## config.mk

```make
export PLATFORM = asap7
export DESIGN_NAME = countdown_timer
export DESIGN_NICKNAME = d
export VERILOG_FILES = /design/src/rtl/countdown_pkg.sv /design/src/rtl/countdown_timer.sv
export SDC_FILE = /design/constraint.sdc
export NUM_CORES = 1
export LEC_CHECK = 0
export BUFFER_PORTS_ARGS = -buffer_cell BUFx2_ASAP7_75t_R
export CORE_MARGIN = 0.75
export CORE_UTILIZATION = 57
export CORNER = TC
export CTS_BUF_LIST = BUFx8_ASAP7_75t_R
export CTS_CLUSTER_SIZE = 25
export DETAILED_ROUTE_END_ITERATION = 16
export GPL_TIMING_DRIVEN = 0
export PLACE_DENSITY_LB_ADDON = 0.05
export SLEW_MARGIN = 40
export SYNTH_ARGS = -nofsm -noshare
export SYNTH_HDL_FRONTEND = slang
export SYNTH_SLANG_ARGS = --single-unit
```

## constraint.sdc

```tcl
# times in ps, capacitances in fF
create_clock -name clk -period 260 [get_ports clk]
set_input_delay 13 -clock clk [delete_from_list [all_inputs] [get_ports clk]]
set_output_delay 13 -clock clk [all_outputs]
set_load 1 [all_outputs]
```

## src/rtl/countdown_pkg.sv

```systemverilog
// Shared types for the countdown timer that paces tree-parity sync rounds.
package countdown_pkg;

  typedef enum logic [1:0] {
    IDLE  = 2'd0,
    RUN   = 2'd1,
    PAUSE = 2'd2,
    DONE  = 2'd3
  } cd_state_t;

  localparam int LAPS_W = 8;

endpackage

```

## src/rtl/countdown_timer.sv

```systemverilog
// Loadable down-counter with start/busy/done handshake, pause, abort and auto-reload.
// tc strobes combinationally in the last RUN cycle of each period; laps counts expiries.
module countdown_timer
  import countdown_pkg::*;
#(
  parameter int size   = 5,
  parameter int length = 20
) (
  input  logic              clk,
  input  logic              rst,
  input  logic              start,
  input  logic [size-1:0]   load_val,
  input  logic              reload_en,
  input  logic              pause,
  input  logic              abort,
  output logic [size-1:0]   count,
  output logic              busy,
  output logic              tc,
  output logic              done,
  output logic [LAPS_W-1:0] laps
);

  localparam logic [size-1:0] DEF_N = size'(length - 1);

  cd_state_t         state, nxt;
  logic [size-1:0]   reload;
  logic [size-1:0]   eff_n;
  logic              accept;
  logic              at_zero;

  // load_val of 0 selects the default period
  assign eff_n   = (load_val == '0) ? DEF_N : load_val;
  assign accept  = (state == IDLE) && start && !abort;
  assign at_zero = (count == '0);

  always_ff @(posedge clk) begin
    if (rst) state <= IDLE;
    else     state <= nxt;
  end

  always_comb begin
    nxt = state;
    unique case (state)
      IDLE:  if (accept) nxt = RUN;
      RUN: begin
        if (abort)                      nxt = IDLE;
        else if (pause)                 nxt = PAUSE;
        else if (at_zero && !reload_en) nxt = DONE;
      end
      PAUSE: begin
        if (abort)       nxt = IDLE;
        else if (!pause) nxt = RUN;
      end
      DONE:  nxt = IDLE;
      default: nxt = IDLE;
    endcase
  end

  always_comb begin
    busy = (state == RUN) || (state == PAUSE);
    done = (state == DONE) && !abort;
    tc   = (state == RUN) && at_zero && !pause && !abort;
  end

  always_ff @(posedge clk) begin
    if (rst) begin
      count <= '0;
    end else if (abort) begin
      count <= '0;
    end else begin
      unique case (state)
        IDLE:  count <= accept ? eff_n : '0;
        RUN: begin
          if (pause)        count <= count;
          else if (at_zero) count <= reload_en ? reload : '0;
          else              count <= count - 1'b1;
        end
        PAUSE: count <= count;
        DONE:  count <= '0;
        default: count <= '0;
      endcase
    end
  end

  // reload only follows an accepted start, so mid-run starts cannot disturb it
  always_ff @(posedge clk) begin
    if (rst)         reload <= '0;
    else if (accept) reload <= eff_n;
  end

  always_ff @(posedge clk) begin
    if (rst)         laps <= '0;
    else if (accept) laps <= '0;
    else if (tc)     laps <= laps + 1'b1;
  end

endmodule
```

# After elaboration in Yosys (flattened, before gate mapping)
# Index checks and enable logic that the tools add are counted.
[word_totals]
register_bits = 20
input_bits = 11
output_inout_bits = 16
word_cells = 45
[op_classes]
add_sub_neg = 2
n_eq_ne = 7
muxes = 13
n_bitwise = 1
reduce_logical = 18
[op_table]
columns = ["op", "n"]
rows = [
  ["5-bit 2-to-1 mux", 5],
  ["5-bit case mux with 3 select lines", 1],
  ["2-bit 2-to-1 mux", 6],
  ["5-bit zero test", 2],
  ["8-bit by 1-bit adder with 8-bit output, second input constant", 1],
  ["2-bit case mux with 4 select lines", 1],
  ["1-bit logical AND", 7],
  ["5-bit by 1-bit subtractor with 5-bit output, second input constant", 1],
  ["2-bit equality test, second input constant", 2],
  ["2-bit != test, second input constant", 2],
  ["4-bit != test, second input constant", 1],
  ["2-bit OR reduction", 2],
  ["1-bit zero test", 3],
  ["3-bit != test, second input constant", 1],
  ["3-bit AND reduction", 1],
  ["2-bit by 1-bit equality test with 1-bit output, second input constant", 1],
  ["2-bit zero test", 1],
  ["2-bit AND reduction", 1],
  ["1-bit logical OR", 1],
  ["1-bit NOT", 1],
]

# Depth between registers and ports, before layout
# Gate-level depths: netlist (run 1).
[depth]
depth_word = 6
depth_mapped = 6
depth_no_buf = 4

# Worst setup path after synthesis (run 1)
# No wires, ideal clock.
[synth_path]
kind = "register to register"
startpoint = "reg count[1]"
endpoint = "reg laps[2]"
setup_time_ps = 20.2
arrival_time_ps = 223.7
required_ps = 239.8
slack_ps = 16.1
stages_incl_launch_ff = 6
path_buffers = 1
synth_period_minus_slack_ps = 243.9
path_cell_list = "DFFHQNx1 -> BUFx6f -> AND5x2 -> AND5x2 -> AO21x1 -> AND3x2"
[synth_via]
elab_chain_len = 4
[synth_lines]
columns = ["element", "line", "source"]
rows = [
  ["from (decl)", "countdown_timer.sv:16", "output logic [size-1:0] count,"],
  ["from (signal assigned)", "countdown_timer.sv:72", "IDLE: count <= accept ? eff_n : '0;"],
  ["from (signal assigned)", "countdown_timer.sv:74", "if (pause) count <= count;"],
  ["from (signal assigned)", "countdown_timer.sv:75", "else if (at_zero) count <= reload_en ? reload : '0;"],
  ["5-bit zero test", "countdown_timer.sv:34", "assign at_zero = (count == '0);"],
  ["1-bit logical AND (3 in a row)", "countdown_timer.sv:62", "tc = (state == RUN) && at_zero && !pause && !abort;"],
  ["to (signal assigned)", "countdown_timer.sv:94", "else if (tc) laps <= laps + 1'b1;"],
  ["to (decl)", "countdown_timer.sv:20", "output logic [LAPS_W-1:0] laps"],
]
# No other way between the ends.
# A chain may end at the register's enable or synchronous reset.

# Final worst setup path (run 1)
[layout_path]
startpoint = "reg count[1]"
endpoint = "out tc"
[layout_via]
elab_chain_len = 4
[layout_lines]
columns = ["element", "line", "source"]
rows = [
  ["5-bit zero test", "countdown_timer.sv:34", ""],
  ["1-bit logical AND (3 in a row)", "countdown_timer.sv:62", ""],
  ["to (decl)", "countdown_timer.sv:18", "output logic tc,"],
]
# No other way between the ends.

==> results of run 1 <==
-- logic make-up (layout without fill, tap and decap cells) --
kind of cell / count (synthesis) / after routing / synth area share [%]
compound gates: 41 / 41 / 25.0
flops: 20 / 20 / 31.5
simple gates: 59 / 59 / 32.1
buf+inv: 31 / 61 / 9.61
xor+xnor: 2 / 2 / 1.81
-- through the flow --
| step | utilization [%] | power (mW) | setup WS (ps) | hold WS, ps |
|---|---|---|---|---|
| global route | 72.4 | 0.213 | 1.95 | 12.1 |
| finish | 72.4 | 0.208 | 7.53 | 10.1 |
| CTS | 72.4 | 0.208 | 8.65 | 10.1 |
| detailed placement | 70.5 | 0.137 | 5.30 | 58.3 |
| floorplan | - | 0.128 | 16.1 | 30.4 |
| global placement | 70.5 | 0.137 | 7.66 | 56.2 |
-- where the power goes --
part / switching [mW] / internal (mW) / leakage, nW / total, mW
Clock: 0.0322 / 0.0409 / 0.793 / 0.0731
Combinational: 0.0201 / 0.0181 / 15.9 / 0.0382
Sequential: 0.00177 / 0.0945 / 4.41 / 0.0963
Total: 0.0541 / 0.154 / 21.1 / 0.208
-- routing by layer --
metal  up-vias  part of all wire, %  track usage (%)
M1         596                    -                -
M2         762                   39             20.1
M3          89                   48             18.1
M4          15                   10             2.48
M5           0                  2.8             3.07
M6           0                    0                0
M7           -                    0                0
-- worst paths after layout --
| kind | start | endpoint | slack, ps | cells past startpoint |
|---|---|---|---|---|
| max | count[1] | tc | 8 | 4 |
| min | rst | reload[3] | 10 | 3 |
| max reg2reg | count[1] | laps[3] | 8 | 5 |
| min reg2reg | laps[6] | laps[6] | 59 | 1 |
-- layout make-up --
class,instances,area share [%]
multi-input cells,102,49.2
flip-flops and latches,20,26.3
repair buffers,26,8.55
well taps,40,5.26
inverters,26,5.19
plain buffers,5,2.83
clock buffers,3,2.37
clock inverters,1,0.329
-- state kept, by name, indices dropped and copies added, names as in the netlist --
name,count
state,2
count,5
laps,8
reload,5
-- cell usage in the layout, fill, tap and decap left out --
master    instances
AND3x2            3
AND3x1            6
AO31x2            1
AOI211x1          1
AO21x1           11
BUFx2            27
AOI21x1           2
BUFx8             4
AND4x2            2
INVx3             1
INVx1            25
INVx2             1
AND4x1            1
DFFHQNx1         20
AND2x2           11
AO22x1            1
OR4x1             5
OR5x1             3
NAND3x1           1
OA211x2           6
AOI221x1          1
NAND2x1           5
XNOR2x1           1
BUFx3             1
OR2x2             3
AO32x1            4
OAI21x1           6
AND5x1            1
AND5x2            2
BUFx6f            2
NOR2x1            9
OR3x1             7
OA21x2            8
XOR2x2            1
-- critical path: cells and delay by family (launching register included) --
| family | cells | cell delay (ps) |
|---|---|---|
| buf+inv | 2 | 44 |
| flops | 1 | 55 |
| simple gates | 2 | 94 |
==> metrics, run 1 <==
Max rail drop VDD 6.14 mV; routed wire length on M4 36 µm; sequential cell area 5.83 µm²; setup TNS after final layout 0 ps; pin count of the biggest net entering global routing 13; distinct cell type count after synthesis 33; instance count after placement with tap cells included 219; RSZ-0062 raised after global routing false; critical path required time 247 ps; wirelength, routed 361 µm; run status complete, no violations; drt drc 0; initial detailed-routing violation count 11; worst clock skew 2.55 ps; Slew Viols, Final 0; vias per cell 6.56; # IOs 27; number of failing setup endpoints in the final timing report 0; floorplan row count 20; cell at the root of the clock tree BUFx8; TritonCTS Buffers 3; actual transition at the worst max-transition pin 60.0 ps; placed cell areas 21.6 µm²; master of the slowest instance on the critical path DFFHQNx1; CP startpoint kind flop; fraction of layout cells with a size suffix above 1 39.9%; Synth-to-Final Area Change 19.8%; Non-Filler Cell Area, Final 22.2 µm²; flip-flop cell with the highest count after synthesis DFFHQNx1; multi-input combinational cell area 10.9 µm²; Global Route Usage Sum 8.99%; largest driver fanout on the critical path 7; Mapped Cells 153; Critical Setup Path Class reg -> out; remaining antenna violation count after routing 0; kind of capture point of the worst setup path primary output; count of state elements after synthesis 20; clock tree from TritonCTS built; library cell occupying the most area in the post-synthesis netlist DFFHQNx1; detailed-route via count 1,462; Data arrival, critical path 239 ps; starting density of the core 60.5%; DR pass1 iterations 2; Total Die Area 51.8 µm²; power density over the cells 9370 nW/µm²; kind of path behind the tightest hold check in -> reg; non-filler cells, final 223; Fin. Hold Viols 0; shortest clock period the worst path allows after layout 252 ps; number of filler instances in the final layout 158; CTS Buffer Depth 2; aggregate global routing overflow 0; clock latency on the worst-skew pair 46 ps; main area contributors after synthesis DFFHQNx1 31%, INVx1 5.9%, AND2x2 5.2%; number of global-route vias before repair 1,464; Slew HR 81.3%; weighted congestion reported at the end of routability-driven placement 0.500; crit share post-route 97.1%; number of nets at the end of the flow 195; global-route wire length before repair 595 µm; post-cts sizing count 0; number of antenna repair diodes 0; M3 wire length 172 µm; fraction of registers with async set or reset after synthesis 0%; number of buffers inserted for hold repair after clock tree synthesis 0; Netlist Area Pre-Place 18.5 µm²; series of cell instances along the critical path BUFx6f, AND5x2, AND4x2, BUFx2; die height 7.20 µm; routed wirelength normalized by instance count 1.62 µm; core footprint 30.6 µm²; clock transition at the register clock pins on the worst setup and hold paths after CTS 17 ps; most frequent cell after synthesis INVx1; top cells by instance count after synthesis 25 x INVx1, 20 x DFFHQNx1, 11 x AND2x2, 11 x AO21x1, 9 x NOR2x1; Yosys Warn Count 1; # H-tree levels 1; leakage power figure 21.1 nW; fmax 3960 MHz; TritonCTS sink count 20; Port-buffer cells 26; post-CTS setup repair buffer count 0; fraction of synthesized cell area taken by the top area cell type 31.5%; peak per-stage delay on the critical path 55 ps; post-detailed-placement half-perimeter wirelength 288 µm; Net Count, Synth 164; sequential cell area fraction in the yosys report 31.5%; maxcap violations 0; mean cell area of the mapped netlist 0.121 µm²; Die Wd 7.20 µm; total routed wire length on the M2 layer 141 µm
Note: power is estimated with default switching activity, not from simulation.
==> inputs of run 2 (changes only) <==
--- a/config.mk
+++ b/config.mk
@@ -14,6 +14,7 @@
 export DETAILED_ROUTE_END_ITERATION = 16
 export GPL_TIMING_DRIVEN = 0
 export PLACE_DENSITY_LB_ADDON = 0.05
+export REMOVE_ABC_BUFFERS = 1
 export SLEW_MARGIN = 40
 export SYNTH_ARGS = -nofsm -noshare
 export SYNTH_HDL_FRONTEND = slang
==> run 2 against run 1 <==
Core utilization decreased by 1.8 points. Fmax shrank 0.21%. Clock skew shrank 0.52 ps.
==> metrics, run 2 (synthesized netlist as in run 1, its figures left out) <==
critical path required time 294 ps (was 247 ps); shortest clock period the worst path allows after layout 253 ps (was 252 ps); TritonCTS Buffers 3 (unchanged); R2R Setup Slk 7 ps (was 8 ps); cell type group with the largest total delay on the critical path simple AND/OR/NAND/NOR gates (unchanged); peak per-stage delay on the critical path 74 ps (was 55 ps); wirelength, routed 338 µm (was 361 µm); total routed wire length on the M2 layer 136 µm (was 141 µm); worst reg2reg startpoint count[1] (unchanged); RSZ-0062 raised after global routing false (unchanged); crit share post-route 97.3% (was 97.1%); Die Wd 7.20 µm (unchanged); worst clock skew 2.02 ps (was 2.55 ps); length in cells of the worst reg-to-reg path 4 (was 5); detailed-route via count 1,442 (was 1,462); vias per cell 6.61 (was 6.56); series of cell instances along the critical path AND5x2, AND5x2, AO21x1, AND3x2 (was BUFx6f, AND5x2, AND4x2, BUFx2); die height 7.20 µm (unchanged); DR pass1 iterations 4 (was 2); floorplan row count 20 (unchanged); kind of capture point of the worst setup path flop (was primary output); post-route worst hold slack 9.09 ps (was 10.1 ps); Slew Viols, Final 0 (unchanged); weighted congestion reported at the end of routability-driven placement 0.515 (was 0.500); Port-buffer cells 26 (unchanged); remaining antenna violation count after routing 0 (unchanged); Global Route Usage Sum 8.59% (was 8.99%); Synth-to-Final Area Change 16.8% (was 19.8%); post-layout utilization of the core 70.7% (was 72.4%); Most flops, register laps (unchanged); most frequent standard cell in the layout excluding fill and tap cells BUFx2 (unchanged); number of flip-flops under the largest register name 8 (unchanged); run status complete, no violations (unchanged); # H-tree levels 1 (unchanged); instance count after placement with tap cells included 214 (was 219); most common cell type on the critical path AND5x2; number of failing setup endpoints in the final timing report 0 (unchanged); Top Registers laps: 8 flops, count: 5 flops, reload: 5 flops (unchanged); initial detailed-routing violation count 15 (was 11); Slew HR 81.1% (was 81.3%); master of the slowest instance on the critical path DFFHQNx2 (was DFFHQNx1); largest driver fanout on the critical path 7 (unchanged); clock transition at the register clock pins on the worst setup and hold paths after CTS 16 ps (was 17 ps); drt drc 0 (unchanged); setup TNS after final layout 0 ps (unchanged); number of antenna repair diodes 0 (unchanged); # IOs 27 (unchanged); post-CTS setup repair buffer count 0 (unchanged); final worst setup slack 6.99 ps (was 7.53 ps); number of filler instances in the final layout 162 (was 158); Max rail drop VDD 7.71 mV (was 6.14 mV); R2R Path End laps[2] (was laps[3]); non-filler cells, final 218 (was 223); Fin. Hold Viols 0 (unchanged); Critical Setup Path Class reg -> reg (was reg -> out); routed wire length on M4 33 µm (was 36 µm); fmax 3950 MHz (was 3960 MHz); power density over the cells 9470 nW/µm² (was 9370 nW/µm²); kind of path behind the tightest hold check in -> reg (unchanged); global-route wire length before repair 579 µm (was 595 µm); post-detailed-placement half-perimeter wirelength 270 µm (was 288 µm); clock latency on the worst-skew pair 45 ps (was 46 ps); cell at the root of the clock tree BUFx8 (unchanged); dpl ws -26.2 ps (was 5.30 ps); leakage power figure 20.0 nW (was 21.1 nW); core footprint 30.6 µm² (unchanged); Non-Filler Cell Area, Final 21.6 µm² (was 22.2 µm²); pin count of the biggest net entering global routing 16 (was 13); fraction of layout cells with a size suffix above 1 41.6% (was 39.9%); Data arrival, critical path 287 ps (was 239 ps); starting density of the core 60.5% (unchanged); Final Total Pwr 205 µW (was 208 µW); routed wirelength normalized by instance count 1.55 µm (was 1.62 µm); actual transition at the worst max-transition pin 60.4 ps (was 60.0 ps); number of global-route vias before repair 1,398 (was 1,464); origin of the worst setup path count[1] (unchanged); clock tree from TritonCTS built (unchanged); Total Die Area 51.8 µm² (unchanged); buffering stage count on the worst path with inverters included 0 (was 2); endpoint of the most critical setup path laps[2] (was tc); TritonCTS sink count 20 (unchanged); number of nets at the end of the flow 190 (was 195); aggregate global routing overflow 0 (unchanged); placed cell areas 21.0 µm² (was 21.6 µm²); path length in cells of the critical path 4 (unchanged); CP startpoint kind flop (unchanged); CTS Buffer Depth 2 (unchanged); highest-count cells in the layout ignoring fill and taps 26 x BUFx2, 24 x INVx1, 16 x DFFHQNx1, 11 x AND2x2, 11 x AO21x1 (was 27 x BUFx2, 25 x INVx1, 20 x DFFHQNx1, 11 x AND2x2, 11 x AO21x1); maxcap violations 0 (unchanged); M3 wire length 154 µm (was 172 µm)
==> run 2: power breakdown <==
part	total [mW]	switching [mW]	leakage (nW)	internal, mW
Clock	0.0722	0.0313	0.793	0.0409
Sequential	0.0982	0.00336	4.62	0.0948
Combinational	0.0344	0.0180	14.6	0.0164
==> run 2: worst min path at each step <==
| stage | cells after the start | slack, ps | end | startpoint |
|---|---|---|---|---|
| global route | 3 | 10 | reload[3] | rst |
| detailed placement | 1 | 58 | laps[6] | laps[6] |
| floorplan | 2 | 30 | reload[0] | rst |
| finish | 3 | 9 | reload[2] | rst |
| global placement | 1 | 57 | laps[6] | laps[6] |
| CTS | 3 | 9 | reload[3] | rst |
==> run 2: layout make-up <==
cell class | instances | area, µm² | share of cell area [%]
sequential | 20 | 5.89 | 27.2
multi-input combinational | 102 | 10.9 | 50.5
tap | 40 | 1.17 | 5.39
clock buffer | 3 | 0.525 | 2.43
timing repair buffer | 26 | 1.90 | 8.76
clock inverter | 1 | 0.0729 | 0.337
inverter | 26 | 1.17 | 5.39
==> run 2: what timing repair did <==
item / 4_1_cts / 5_1_grt
endpoints found under the hold margin: 0 / 0
hold buffers: 0 / 0
gates resized for setup: 3 / 3
endpoints found under the setup margin: 13 / 9
==> run 2: worst reg2reg max path: cells and delay by family (launching register included) <==
| family | cells | stage delay (ps) |
|---|---|---|
| simple gates | 3 | 142 |
| flops | 1 | 74 |
| compound gates | 1 | 27 |
==> run 2: metal layers <==
metal	global-route usage, %	part of all wire (%)
M2	19.6	40
M3	17.0	46
M4	2.39	9.8
M5	2.82	3.6
M6	0	0
M7	0	0
